[src/rtl/shift_ex_stage.sv]
// RV32I shift execute stage: SLL/SRL computed locally, SRA through the shared sra unit,
// result registered behind a 2-entry skid buffer so in_ready is a pure register output.
`timescale 1ns/1ps

// Combinational 32-bit arithmetic right shift; amounts of 32 or more saturate to sign fill.
module sra (
  input  logic [31:0] a,
  input  logic [31:0] b,
  output logic [31:0] y
);
  logic signed [31:0] a_s;
  logic        [31:0] shifted;

  assign a_s     = a;
  // Kept in its own assignment so the signed operand is not demoted by a mixed-sign context.
  assign shifted = a_s >>> b[4:0];
  assign y       = (|b[31:5]) ? {32{a[31]}} : shifted;
endmodule

module shift_ex_stage #(
  parameter int XLEN = 32,
  parameter int RD_W = 5
) (
  input  logic            clk,
  input  logic            rst,
  input  logic            flush,
  input  logic            in_valid,
  output logic            in_ready,
  input  logic [1:0]      in_op,
  input  logic [XLEN-1:0] in_rs1,
  input  logic [XLEN-1:0] in_shamt_src,
  input  logic [RD_W-1:0] in_rd,
  output logic            out_valid,
  input  logic            out_ready,
  output logic [XLEN-1:0] out_result,
  output logic [RD_W-1:0] out_rd
);
  typedef enum logic [1:0] {
    OP_SLL  = 2'b00,
    OP_SRL  = 2'b01,
    OP_SRA  = 2'b10,
    OP_PASS = 2'b11
  } op_e;

  logic [4:0]      shamt;
  logic            unused_shamt_hi;
  logic [XLEN-1:0] sra_y;
  logic [XLEN-1:0] new_result;

  logic            main_valid;
  logic [XLEN-1:0] main_result;
  logic [RD_W-1:0] main_rd;
  logic            skid_valid;
  logic [XLEN-1:0] skid_result;
  logic [RD_W-1:0] skid_rd;

  logic            accept;
  logic            main_free;

  assign shamt           = in_shamt_src[4:0];
  assign unused_shamt_hi = ^in_shamt_src[XLEN-1:5];

  sra u_sra (
    .a (in_rs1),
    .b ({{(XLEN-5){1'b0}}, shamt}),
    .y (sra_y)
  );

  // NOTE: default assigned first so every path through the case drives new_result (no latch).
  always_comb begin
    new_result = in_rs1;
    case (op_e'(in_op))
      OP_SLL:  new_result = in_rs1 << shamt;
      OP_SRL:  new_result = in_rs1 >> shamt;
      OP_SRA:  new_result = sra_y;
      default: new_result = in_rs1;
    endcase
  end

  assign in_ready   = ~skid_valid;
  assign out_valid  = main_valid;
  assign out_result = main_result;
  assign out_rd     = main_rd;

  assign accept    = in_valid & in_ready & ~flush;
  assign main_free = ~main_valid | out_ready;

  // Flush wins over every other update; skid always drains into main before new ops enter.
  always_ff @(posedge clk or posedge rst) begin
    if (rst) begin
      main_valid  <= 1'b0;
      skid_valid  <= 1'b0;
      main_result <= '0;
      main_rd     <= '0;
    end else if (flush) begin
      main_valid <= 1'b0;
      skid_valid <= 1'b0;
    end else if (main_free) begin
      if (skid_valid) begin
        main_valid  <= 1'b1;
        main_result <= skid_result;
        main_rd     <= skid_rd;
        skid_valid  <= 1'b0;
      end else if (accept) begin
        main_valid  <= 1'b1;
        main_result <= new_result;
        main_rd     <= in_rd;
      end else begin
        main_valid <= 1'b0;
      end
    end else if (accept) begin
      skid_valid <= 1'b1;
    end
  end

  // NOTE: skid payload is qualified by skid_valid, so it needs no reset.
  always_ff @(posedge clk) begin
    if (!main_free && accept) begin
      skid_result <= new_result;
      skid_rd     <= in_rd;
    end
  end
endmodule

[config.mk]
export PLATFORM = ihp-sg13g2
export DESIGN_NAME = shift_ex_stage
export DESIGN_NICKNAME = d
export VERILOG_FILES = /design/src/rtl/shift_ex_stage.sv
export SDC_FILE = /design/constraint.sdc
export NUM_CORES = 1
export LEC_CHECK = 0
export ABC_AREA = 1
export ABC_CLOCK_PERIOD_IN_PS = 1300
export BUFFER_PORTS_ARGS = -buffer_cell sg13g2_buf_2
export CORE_MARGIN = 20
export CORE_UTILIZATION = 50
export CTS_BUF_LIST = sg13g2_buf_16
export DETAILED_ROUTE_END_ITERATION = 8
export PLACE_DENSITY = 0.71
export REMOVE_ABC_BUFFERS = 1
export SYNTH_ARGS = -nofsm -noshare
export SYNTH_HDL_FRONTEND = slang
export SYNTH_SLANG_ARGS = --single-unit
[constraint.sdc]
create_clock -name clk -period 1.3 [get_ports clk]
set_input_delay 0.065 -clock clk [delete_from_list [all_inputs] [get_ports clk]]
set_output_delay 0.065 -clock clk [all_outputs]
set_load 0.01 [all_outputs]
==> results.sh, run 1 <==
export IMPL_setup_tns_ns=0
export IMPL_clock_fmax_mhz=811.9
export IMPL_hold_path_class="primary input to flip-flop"
export IMPL_grt_max_degree=17
export IMPL_fp_dieW_um=204.7
export IMPL_finalMaxSlewViolations=0
export IMPL_dp_hpwl_mm=32.01
export IMPL_setup_worst_path_end_class="flip-flop"
export IMPL_synth_cells=1206
export IMPL_gp_congestion=0.5380
export IMPL_grt_antenna_before_repair=0
export IMPL_die_h_um=204.7
export IMPL_well_tap_count=0
export IMPL_finalCriticalPeriod_ns=1.232
export IMPL_coreArea_um2=26060
export IMPL_cp_data_required_time_ns=1.40
export IMPL_routed_wl_mm=37.66
export IMPL_synth_avg_cell_area_um2=11.25
export IMPL_place_inst=1544
export IMPL_fin_nets=1642
export IMPL_vias=9379
export IMPL_synth_most_common_cell="nand2_1"
export IMPL_hold_viol_final=0
export IMPL_fin_skew_ns=0.005913
export IMPL_report_final_setup_viol=0
export IMPL_wl_metal2_mm=18.54
export IMPL_start_util_pct=52.04
export IMPL_ys_seq_area_share_pct=27.45
export IMPL_clockBufferDepth=2
export IMPL_power_density_nw_per_um2=506.0
export IMPL_drive_gt1_share_pct=15.31
export IMPL_path_clk_slew_ns=0.02
export IMPL_cts_tree="done"
export IMPL_drt_first_iter_violations=688
export IMPL_cts_made_buffers=17
export IMPL_ir_drop_v=0.02233
export IMPL_viasPerCell=5.982
export IMPL_netlist_area_um2=13560
export IMPL_cts_sinks=76
export IMPL_dr_pass1_iters=5
export IMPL_io_pins=115
export IMPL_grt_first_pass_wirelength_mm=57.95
export IMPL_worstPathArrival_ns=1.34
export IMPL_yosysTopAreaCellShare_pct=27.45
export IMPL_drtAntennaViolNets=0
export IMPL_fin_crit_sh_pct=94.75
export IMPL_dieArea_um2=41900
export IMPL_routedWlPerCell_um=24.02
export IMPL_synth_warning_count=1
export IMPL_path_max_fanout=8
export IMPL_ys_ff_latch=76
export IMPL_yosysTopAreaCell="dfrbpq_1"
export IMPL_cts_htree_levels=4
export IMPL_overflow=0
export IMPL_io_buffers=87
export IMPL_drc=0
export IMPL_worst_setup_path_start_kind="primary input"
export IMPL_maxSlewHeadroom_pct=89.78
export IMPL_top_layer="Metal5"
export IMPL_ys_flop_type="dfrbpq_1"
export IMPL_antenna_cells=0
export IMPL_ys_types=33
export IMPL_total_power_mw=8.656
export IMPL_drv_fanout=1
export IMPL_clk_insertion_delay_late_ns=0.22
export IMPL_wl_metal3_mm=15.91
export IMPL_stdcell_count=1568
export IMPL_cap_violations=0
export IMPL_static_leakage_power_nw=643.3
export IMPL_synthTopCellsByCount="nand2_1 (343), nand3_1 (240), a21oi_1 (85), o21ai_1 (85), dfrbpq_1 (76)"
export IMPL_grt_pass1_vias=9009
export IMPL_synth_area_top_cells="dfrbpq_1 (27%), nand2_1 (18%), nand3_1 (16%), a21oi_1 (5.7%), o21ai_1 (5.7%)"
export IMPL_status="finished with violations"
export IMPL_grt_use_total_pct=11.91
export IMPL_rsz0062_at_grt="false"
export IMPL_criticalPathCategory="primary input to flip-flop"
export IMPL_fillers=1524
export IMPL_wl_metal4_mm=3.134
export IMPL_core_rowCount=42
export IMPL_syn2layout_area_growth_pct=26.14
export IMPL_violations="fanout limit"
export IMPL_worst_pin_slew_ns=0.2561
export IMPL_cts_root_buf="buf_16"
## timing repair
item	in CTS	in global routing
resized for setup	3	10
hold buffers	1	0
setup buffers	0	2
setup endpoints to repair	7	34
endpoints found under the hold margin	1	0
pin swaps	0	4
## metal layers
| metal | global-route usage (%) | up-vias |
|---|---|---|
| Metal4 | 0.8954 | 8 |
| Metal1 | - | 4738 |
| Metal3 | 17.98 | 420 |
| Metal5 | 0 | - |
| Metal2 | 30.27 | 4213 |
## final cells by class
class                           count  area, um2  share of cell area (%)
Clock inverter                      4      21.77                  0.1273
Clock buffer                       17      771.1                   4.507
Timing Repair Buffer              388       3475                   20.31
Multi-Input combinational cell    970       8373                   48.94
Inverter                           76      475.4                   2.779
Tie cell                           37      268.5                   1.570
Sequential cell                    76       3723                   21.76
## worst max-delay path, stage by stage
cell     delay (ns)
buf_2          0.13
buf_4          0.16
buf_2          0.11
buf_1          0.17
buf_1          0.16
nand3_1        0.12
nand2_1        0.08
a21oi_1        0.07
nand2_1        0.04
nand2_1        0.07
nand3_1        0.06
nand2_1        0.06
nand2_1        0.03
## metrics by stage
step                hold slack [ns]  util [%]  area (um2)  setup slack [ns]
finish                      0.05131     65.64       17110           0.06827
global route                0.02218     65.64       17110          0.002969
CTS                         0.01179     65.43       17050          0.006834
detailed placement           0.2617     62.29       16230           -0.1554
global placement             0.2594     62.20       16210           -0.1178
floorplan                    0.1895         -       12820            -1.083
## sequential cells by signal, summed over array words and instances, names as in the netlist
signal       count
out_rd           5
out_result      32
out_valid        1
skid_rd          5
skid_result     32
skid_valid       1
## logic make-up (layout without fill, tap and decap cells)
logic type	after synthesis	in the layout	synth area share, %
other	1	37	0.05351
AOI/OAI and AO/OA	198	198	13.92
DFF	76	76	27.45
buffers and inverters	159	485	10.84
muxes	7	7	0.9365
and+or+nand+nor	765	765	46.80
## report_power, final
group          internal (mW)  total, mW  switching, mW
registers               3.86       4.00          0.137
clock network           1.89       2.66          0.771
logic                  0.828       2.00           1.17
## final timing paths
check,from,to,slack (ns),cells after the start
setup reg to reg,skid_valid,out_rd[3],0.12,7
setup / recovery,in_shamt_src[2],out_result[13],0.07,13
hold / removal,out_ready,skid_valid,0.05,4
max in group asynchronous,rst,out_result[30],0.75,3
hold reg to reg,skid_rd[3],skid_rd[3],0.29,2
min in group asynchronous,rst,out_valid,0.23,2
## placed cells by master (no fill, tap or decap), types with 4 or more instances in the layout
cell and count:
nand2_1 342, nand3_1 240, buf_1 229, buf_2 127
a21oi_1 85, o21ai_1 85, dfrbpq_1 76, inv_1 68
nor2_1 54, tiehi 37, nand2_2 31, and2_1 29
nand2b_1 18, buf_16 18, buf_8 18, nor2b_1 17
a22oi_1 14, buf_4 12, nor2_2 10, nor3_1 8
mux2_1 7, a21oi_2 6, inv_4 5, inv_2 5
a21o_1 5, and3_1 4
Power figures use the tool's default switching activity.
==> inputs of run 2 (changes only) <==
--- a/config.mk
+++ b/config.mk
@@ -6,14 +6,14 @@
 export NUM_CORES = 1
 export LEC_CHECK = 0
 export ABC_AREA = 1
-export ABC_CLOCK_PERIOD_IN_PS = 1300
+export ABC_CLOCK_PERIOD_IN_PS = 1100
 export BUFFER_PORTS_ARGS = -buffer_cell sg13g2_buf_2
 export CORE_MARGIN = 20
-export CORE_UTILIZATION = 50
+export CORE_UTILIZATION = 31
 export CTS_BUF_LIST = sg13g2_buf_16
 export DETAILED_ROUTE_END_ITERATION = 8
-export PLACE_DENSITY = 0.71
 export REMOVE_ABC_BUFFERS = 1
 export SYNTH_ARGS = -nofsm -noshare
 export SYNTH_HDL_FRONTEND = slang
 export SYNTH_SLANG_ARGS = --single-unit
+export TNS_END_PERCENT = 10
==> constraint.sdc (replaced) <==
create_clock -name clk -period 1.1 [get_ports clk]
set_input_delay 0.055 -clock clk [delete_from_list [all_inputs] [get_ports clk]]
set_output_delay 0.055 -clock clk [all_outputs]
set_load 0.01 [all_outputs]
==> results.sh, run 2 (same netlist as run 1, synthesis figures left out) <==
export IMPL_grt_antenna_before_repair=0
export IMPL_drive_gt1_share_pct=21.85
export IMPL_fillers=2790
export IMPL_finalCriticalPeriod_ns=1.118
export IMPL_cp_top_family="buffers and inverters"
export IMPL_criticalPathCategory="flip-flop to flip-flop"
export IMPL_grt_use_total_pct=8.829
export IMPL_r2r_cells=11
export IMPL_coreArea_um2=42620
export IMPL_place_inst=1623
export IMPL_fin_crit_sh_pct=101.6
export IMPL_worstReg2RegStart="out_valid"
export IMPL_routed_wl_mm=42.03
export IMPL_holdCritStartpoint="out_ready"
export IMPL_start_util_pct=31.82
export IMPL_drc=0
export IMPL_viasPerCell=5.837
export IMPL_report_final_setup_viol=3
export IMPL_overflow=0
export IMPL_setup_worst_path_end_class="flip-flop"
export IMPL_combPwrFrac_pct=24.8
export IMPL_power_density_nw_per_um2=560.7
export IMPL_worstReg2RegEnd="skid_result[26]"
export IMPL_fin_skew_ns=0.01260
export IMPL_maxSlewHeadroom_pct=91.03
export IMPL_vias=9724
export IMPL_path_clk_slew_ns=0.02
export IMPL_grt_first_pass_wirelength_mm=62.38
export IMPL_cts_made_buffers=17
export IMPL_hold_path_class="primary input to flip-flop"
export IMPL_drt_first_iter_violations=697
export IMPL_cpMostUsedCell="buf_8"
export IMPL_rsz0062_at_grt="true"
export IMPL_gp_congestion=0.5094
export IMPL_cts_tree="done"
export IMPL_clockBufferDepth=2
export IMPL_core_rowCount=54
export IMPL_cts_root_buf="buf_16"
export IMPL_p_sw_mw=2.606
export IMPL_worst_path_buf_inv=6
export IMPL_wl_metal2_mm=20.88
export IMPL_cts_htree_levels=4
export IMPL_die_h_um=249.2
export IMPL_total_power_mw=10.56
export IMPL_wl_metal4_mm=2.802
export IMPL_dieArea_um2=62080
export IMPL_status="finished with violations"
export IMPL_placed_area_um2=17290
export IMPL_wl_metal3_mm=18.29
export IMPL_final_common_cell="nand2_1"
export IMPL_clk_insertion_delay_late_ns=0.23
export IMPL_timing_hold_ws_ns=0.09572
export IMPL_worst_setup_path_start_kind="flip-flop"
export IMPL_drtAntennaViolNets=0
export IMPL_hold_viol_final=0
export IMPL_fin_nets=1740
export IMPL_stdcell_count=1666
export IMPL_cts_sinks=76
export IMPL_worstHoldEndpoint="skid_valid"
export IMPL_grt_max_degree=17
export IMPL_final_area_um2=18840
export IMPL_cap_violations=0
export IMPL_well_tap_count=0
export IMPL_syn2layout_area_growth_pct=38.90
export IMPL_grt_pass1_vias=9428
export IMPL_static_leakage_power_nw=1589
export IMPL_final_cell_mix="nand2_1 (307), buf_1 (258), nand3_1 (240)"
export IMPL_io_pins=115
export IMPL_cp_startpoint="out_valid"
export IMPL_cp_cell_sequence="nor2b_2 > inv_2 > nor2_2 > inv_2 > nor3_2 > buf_8 > buf_2 > buf_8 > buf_8 > nand2_1 > o21ai_1"
export IMPL_cp_data_required_time_ns=1.20
export IMPL_pwr_share_clk_pct=30.4
export IMPL_slowest_stage="dfrbpq_1"
export IMPL_fp_dieW_um=249.2
export IMPL_drv_fanout=1
export IMPL_clock_fmax_mhz=894.4
export IMPL_ff2ff_setup_slack_ns=-0.02
export IMPL_worst_pin_slew_ns=0.2249
export IMPL_io_buffers=87
export IMPL_p_int_mw=7.955
export IMPL_routedWlPerCell_um=25.23
export IMPL_dp_hpwl_mm=35.45
export IMPL_whs_path_depth=5
export IMPL_finalMaxSlewViolations=0
export IMPL_pwr_share_seq_pct=44.7
export IMPL_path_max_fanout=8
export IMPL_violations="fanout limit, setup timing"
export IMPL_dr_pass1_iters=5
export IMPL_ir_drop_v=0.01138
export IMPL_setup_ws_ns=-0.01802
export IMPL_worstPathArrival_ns=1.21
export IMPL_switching_share_pct=24.67
export IMPL_antenna_cells=0
export IMPL_cpPeakStageDelay_ns=0.17
## run 2: stage by stage
step	worst slack (ns)	TNS [ns]	utilization (%)
after floorplan	-1.283	-76.74	-
after global placement	-0.2858	-14.42	40.58
after detailed placement	-0.3273	-15.72	40.58
after CTS	-0.005127	-0.01939	42.78
after global routing	-0.08038	-1.424	44.20
final	-0.01802	-0.05117	44.20
## run 2: routing by layer
| layer | global-route usage, % | vias up | part of all wire, % |
|---|---|---|---|
| Metal1 | - | 4934 | - |
| Metal4 | 0.3675 | 5 | 6.7 |
| Metal2 | 21.67 | 4390 | 50 |
| Metal5 | 0 | - | 0.14 |
| Metal3 | 14.12 | 395 | 44 |
## run 2: worst max-delay path by stage
| stage | depth (start not counted) | endpoint | slack (ns) |
|---|---|---|---|
| finish | 11 | skid_result[26] | -0.02 |
| global route | 14 | out_result[15] | -0.08 |
| CTS | 13 | out_result[2] | -0.005 |
| detailed placement | 15 | out_result[22] | -0.33 |
| global placement | 15 | out_result[22] | -0.29 |
| floorplan | 4 | skid_result[15] | -1.28 |
## run 2: layout make-up
class	instances	area [um2]	share of cell area [%]
multi-input combinational	970	8609	45.70
tie	37	268.5	1.425
clock inverter	4	21.77	0.1156
sequential	76	3723	19.76
inverter	76	491.7	2.610
timing repair buffer	486	4953	26.29
clock buffer	17	771.1	4.093
## run 2: timing repair
| item | CTS | global route |
|---|---|---|
| pin swaps | 2 | 35 |
| endpoints found under the hold margin | 5 | 0 |
| setup endpoints to repair | 45 | 63 |
| hold buffers | 5 | 0 |
| gates resized for setup | 13 | 87 |
| setup buffers | 0 | 17 |
## run 2: tightest hold or removal path, delay by kind of cell
family	cells	cell delay [ns]
buffers and inverters	3	0.15
and+or+nand+nor	2	0.07
## run 2: power groups by stage
stage	Combinational (mW)	Sequential (mW)	Clock [mW]
5_1_grt	2.91	4.77	3.39
4_1_cts	2.52	4.73	3.27
3_5_place_dp	2.48	4.76	0
3_3_place_gp	2.45	4.74	0
2_1_floorplan	1.18	4.77	0
6_report	2.62	4.73	3.21
==> inputs of run 3 (changes only) <==
--- a/config.mk
+++ b/config.mk
@@ -5,7 +5,6 @@
 export SDC_FILE = /design/constraint.sdc
 export NUM_CORES = 1
 export LEC_CHECK = 0
-export ABC_AREA = 1
 export ABC_CLOCK_PERIOD_IN_PS = 1100
 export BUFFER_PORTS_ARGS = -buffer_cell sg13g2_buf_2
 export CORE_MARGIN = 20
==> results.sh, run 3 <==
export IMPL_antenna_cells=0
export IMPL_cpPeakStageDelay_ns=0.23
export IMPL_synth_warning_count=1
export IMPL_routed_wl_mm=43.50
export IMPL_drtAntennaViolNets=0
export IMPL_report_final_setup_viol=59
export IMPL_dr_pass1_iters=5
export IMPL_clk_insertion_delay_late_ns=0.22
export IMPL_path_clk_slew_ns=0.02
export IMPL_wl_metal2_mm=19.96
export IMPL_overflow=0
export IMPL_finalCriticalPeriod_ns=1.221
export IMPL_power_density_nw_per_um2=555.4
export IMPL_fin_nets=1439
export IMPL_hold_viol_final=0
export IMPL_yosysTopAreaCellShare_pct=26.45
export IMPL_cap_violations=0
export IMPL_core_rowCount=55
export IMPL_dieArea_um2=64060
export IMPL_ys_types=36
export IMPL_wl_metal3_mm=19.97
export IMPL_vias=8875
export IMPL_drv_fanout=1
export IMPL_cpMostUsedCell="buf_16"
export IMPL_setup_ws_ns=-0.1213
export IMPL_slowest_stage="mux4_1"
export IMPL_placed_area_um2=17690
export IMPL_io_pins=115
export IMPL_setup_tns_ns=-3.235
export IMPL_worst_setup_path_start_kind="primary input"
export IMPL_synthTopCellsByCount="mux2_1 (110), nand2_1 (103), o21ai_1 (93)"
export IMPL_criticalPathCategory="primary input to flip-flop"
export IMPL_dp_hpwl_mm=36.20
export IMPL_syn2layout_area_growth_pct=38.55
export IMPL_coreArea_um2=44210
export IMPL_fillers=2690
export IMPL_cts_root_buf="buf_16"
export IMPL_status="finished with violations"
export IMPL_fp_dieW_um=253.1
export IMPL_total_power_mw=10.83
export IMPL_grt_antenna_before_repair=0
export IMPL_synth_cells=916
export IMPL_cp_cell_sequence="buf_16 > buf_16 > buf_16 > mux2_1 > mux4_1 > buf_2 > inv_2 > a22oi_1 > buf_1 > nand2_2 > and4_1 > o21ai_1"
export IMPL_synth_area_top_cells="dfrbpq_1 (26%), mux2_1 (14%), mux4_1 (14%), o21ai_1 (6.0%), nand2_1 (5.3%)"
export IMPL_ys_seq_area_share_pct=26.45
export IMPL_synth_most_common_cell="mux2_1"
export IMPL_grt_use_total_pct=8.790
export IMPL_viasPerCell=6.502
export IMPL_ir_drop_v=0.03017
export IMPL_well_tap_count=0
export IMPL_fin_crit_sh_pct=111.0
export IMPL_final_common_cell="buf_1"
export IMPL_violations="fanout limit, setup timing"
export IMPL_worstPathArrival_ns=1.31
export IMPL_ys_flop_type="dfrbpq_1"
export IMPL_netlist_area_um2=14080
export IMPL_cts_htree_levels=4
export IMPL_start_util_pct=31.84
export IMPL_cts_sinks=76
export IMPL_drc=0
export IMPL_maxSlewHeadroom_pct=88.13
export IMPL_worst_path_buf_inv=6
export IMPL_path_max_fanout=8
export IMPL_final_area_um2=19500
export IMPL_cts_tree="done"
export IMPL_static_leakage_power_nw=1690
export IMPL_finalMaxSlewViolations=0
export IMPL_grt_first_pass_wirelength_mm=64.99
export IMPL_grt_max_degree=17
export IMPL_hold_path_class="primary input to flip-flop"
export IMPL_wl_metal4_mm=3.321
export IMPL_place_inst=1318
export IMPL_cts_made_buffers=17
export IMPL_cp_top_family="buffers and inverters"
export IMPL_final_cell_mix="buf_1 (269), buf_2 (158), mux2_1 (108)"
export IMPL_clockBufferDepth=2
export IMPL_drt_first_iter_violations=594
export IMPL_yosysTopAreaCell="dfrbpq_1"
export IMPL_die_h_um=253.1
export IMPL_ys_ff_latch=76
export IMPL_grt_pass1_vias=8974
export IMPL_routedWlPerCell_um=31.87
export IMPL_clock_fmax_mhz=818.8
export IMPL_stdcell_count=1365
export IMPL_io_buffers=87
export IMPL_worst_pin_slew_ns=0.2978
export IMPL_cp_data_required_time_ns=1.19
export IMPL_setup_worst_path_end_class="flip-flop"
export IMPL_rsz0062_at_grt="true"
export IMPL_synth_avg_cell_area_um2=15.37
export IMPL_drive_gt1_share_pct=22.12
export IMPL_fin_skew_ns=0.01576
export IMPL_gp_congestion=0.6372
## run 3: logic make-up after synthesis
kind of cell,Yosys count,share of synthesized area (%)
AO/OA/AOI/OAI,240,17.40
AND/OR/NAND/NOR,301,19.05
multiplexers,162,28.13
flip-flops,76,26.45
other,1,0.05156
XOR/XNOR,2,0.2062
buffers and inverters,134,8.714
## run 3: worst register-to-register path: stages (launching register included)
cell	delay [ns]
dfrbpq_1	0.18
nor2_1	0.14
or3_1	0.18
nor2_1	0.05
buf_2	0.14
and2_1	0.10
a221oi_1	0.18
## run 3: final cells by class
| class | instances | area, um2 | share of cell area, % |
|---|---|---|---|
| Clock buffer | 17 | 771.1 | 3.953 |
| Clock inverter | 4 | 21.77 | 0.1116 |
| Inverter | 23 | 128.8 | 0.6605 |
| Multi-Input combinational cell | 705 | 9302 | 47.69 |
| Sequential cell | 76 | 3723 | 19.09 |
| Tie cell | 37 | 268.5 | 1.377 |
| Timing Repair Buffer | 503 | 5289 | 27.12 |
## run 3: worst paths after layout
check / startpoint / slack [ns] / depth (start not counted) / to
min in group asynchronous: rst / 0.21 / 3 / out_result[2]
max reg2reg: skid_valid / -0.02 / 6 / out_result[23]
max: in_shamt_src[2] / -0.12 / 12 / out_result[16]
max in group asynchronous: rst / 0.67 / 4 / out_result[24]
min: in_rd[3] / 0.05 / 2 / skid_rd[3]
min reg2reg: out_rd[1] / 0.28 / 2 / out_rd[1]
## run 3: through the flow
stage	util, %	hold WS, ns	setup slack (ns)
2_1_floorplan	-	0.1077	-1.138
3_3_place_gp	39.99	0.1993	-0.4742
3_5_place_dp	40.01	0.2010	-0.4982
4_1_cts	43.69	0.02920	-0.09348
5_1_grt	44.12	0.01449	-0.1878
6_report	44.12	0.04604	-0.1213
## run 3: power breakdown
group | total, mW | internal [mW] | switching (mW)
clock network | 3.12 | 2.23 | 0.881
logic | 3.00 | 1.50 | 1.50
registers | 4.72 | 4.51 | 0.207
total | 10.8 | 8.25 | 2.58
## run 3: routing by layer
| metal | vias up | part of all wire [%] | track usage (%) |
|---|---|---|---|
| Metal1 | 4349 | - | - |
| Metal2 | 4078 | 46 | 20.39 |
| Metal3 | 416 | 46 | 14.53 |
| Metal4 | 32 | 7.6 | 0.8095 |
| Metal5 | - | 0.60 | 0.07496 |
## run 3: repair_timing
| action | 4_1_cts | 5_1_grt |
|---|---|---|
| setup endpoints to repair | 65 | 70 |
| hold buffers | 1 | 0 |
| endpoints found under the hold margin | 2 | 0 |
| gates cloned | 0 | 0 |
| gates resized for setup | 82 | 26 |
| setup buffers | 19 | 6 |
| pin swaps | 74 | 37 |
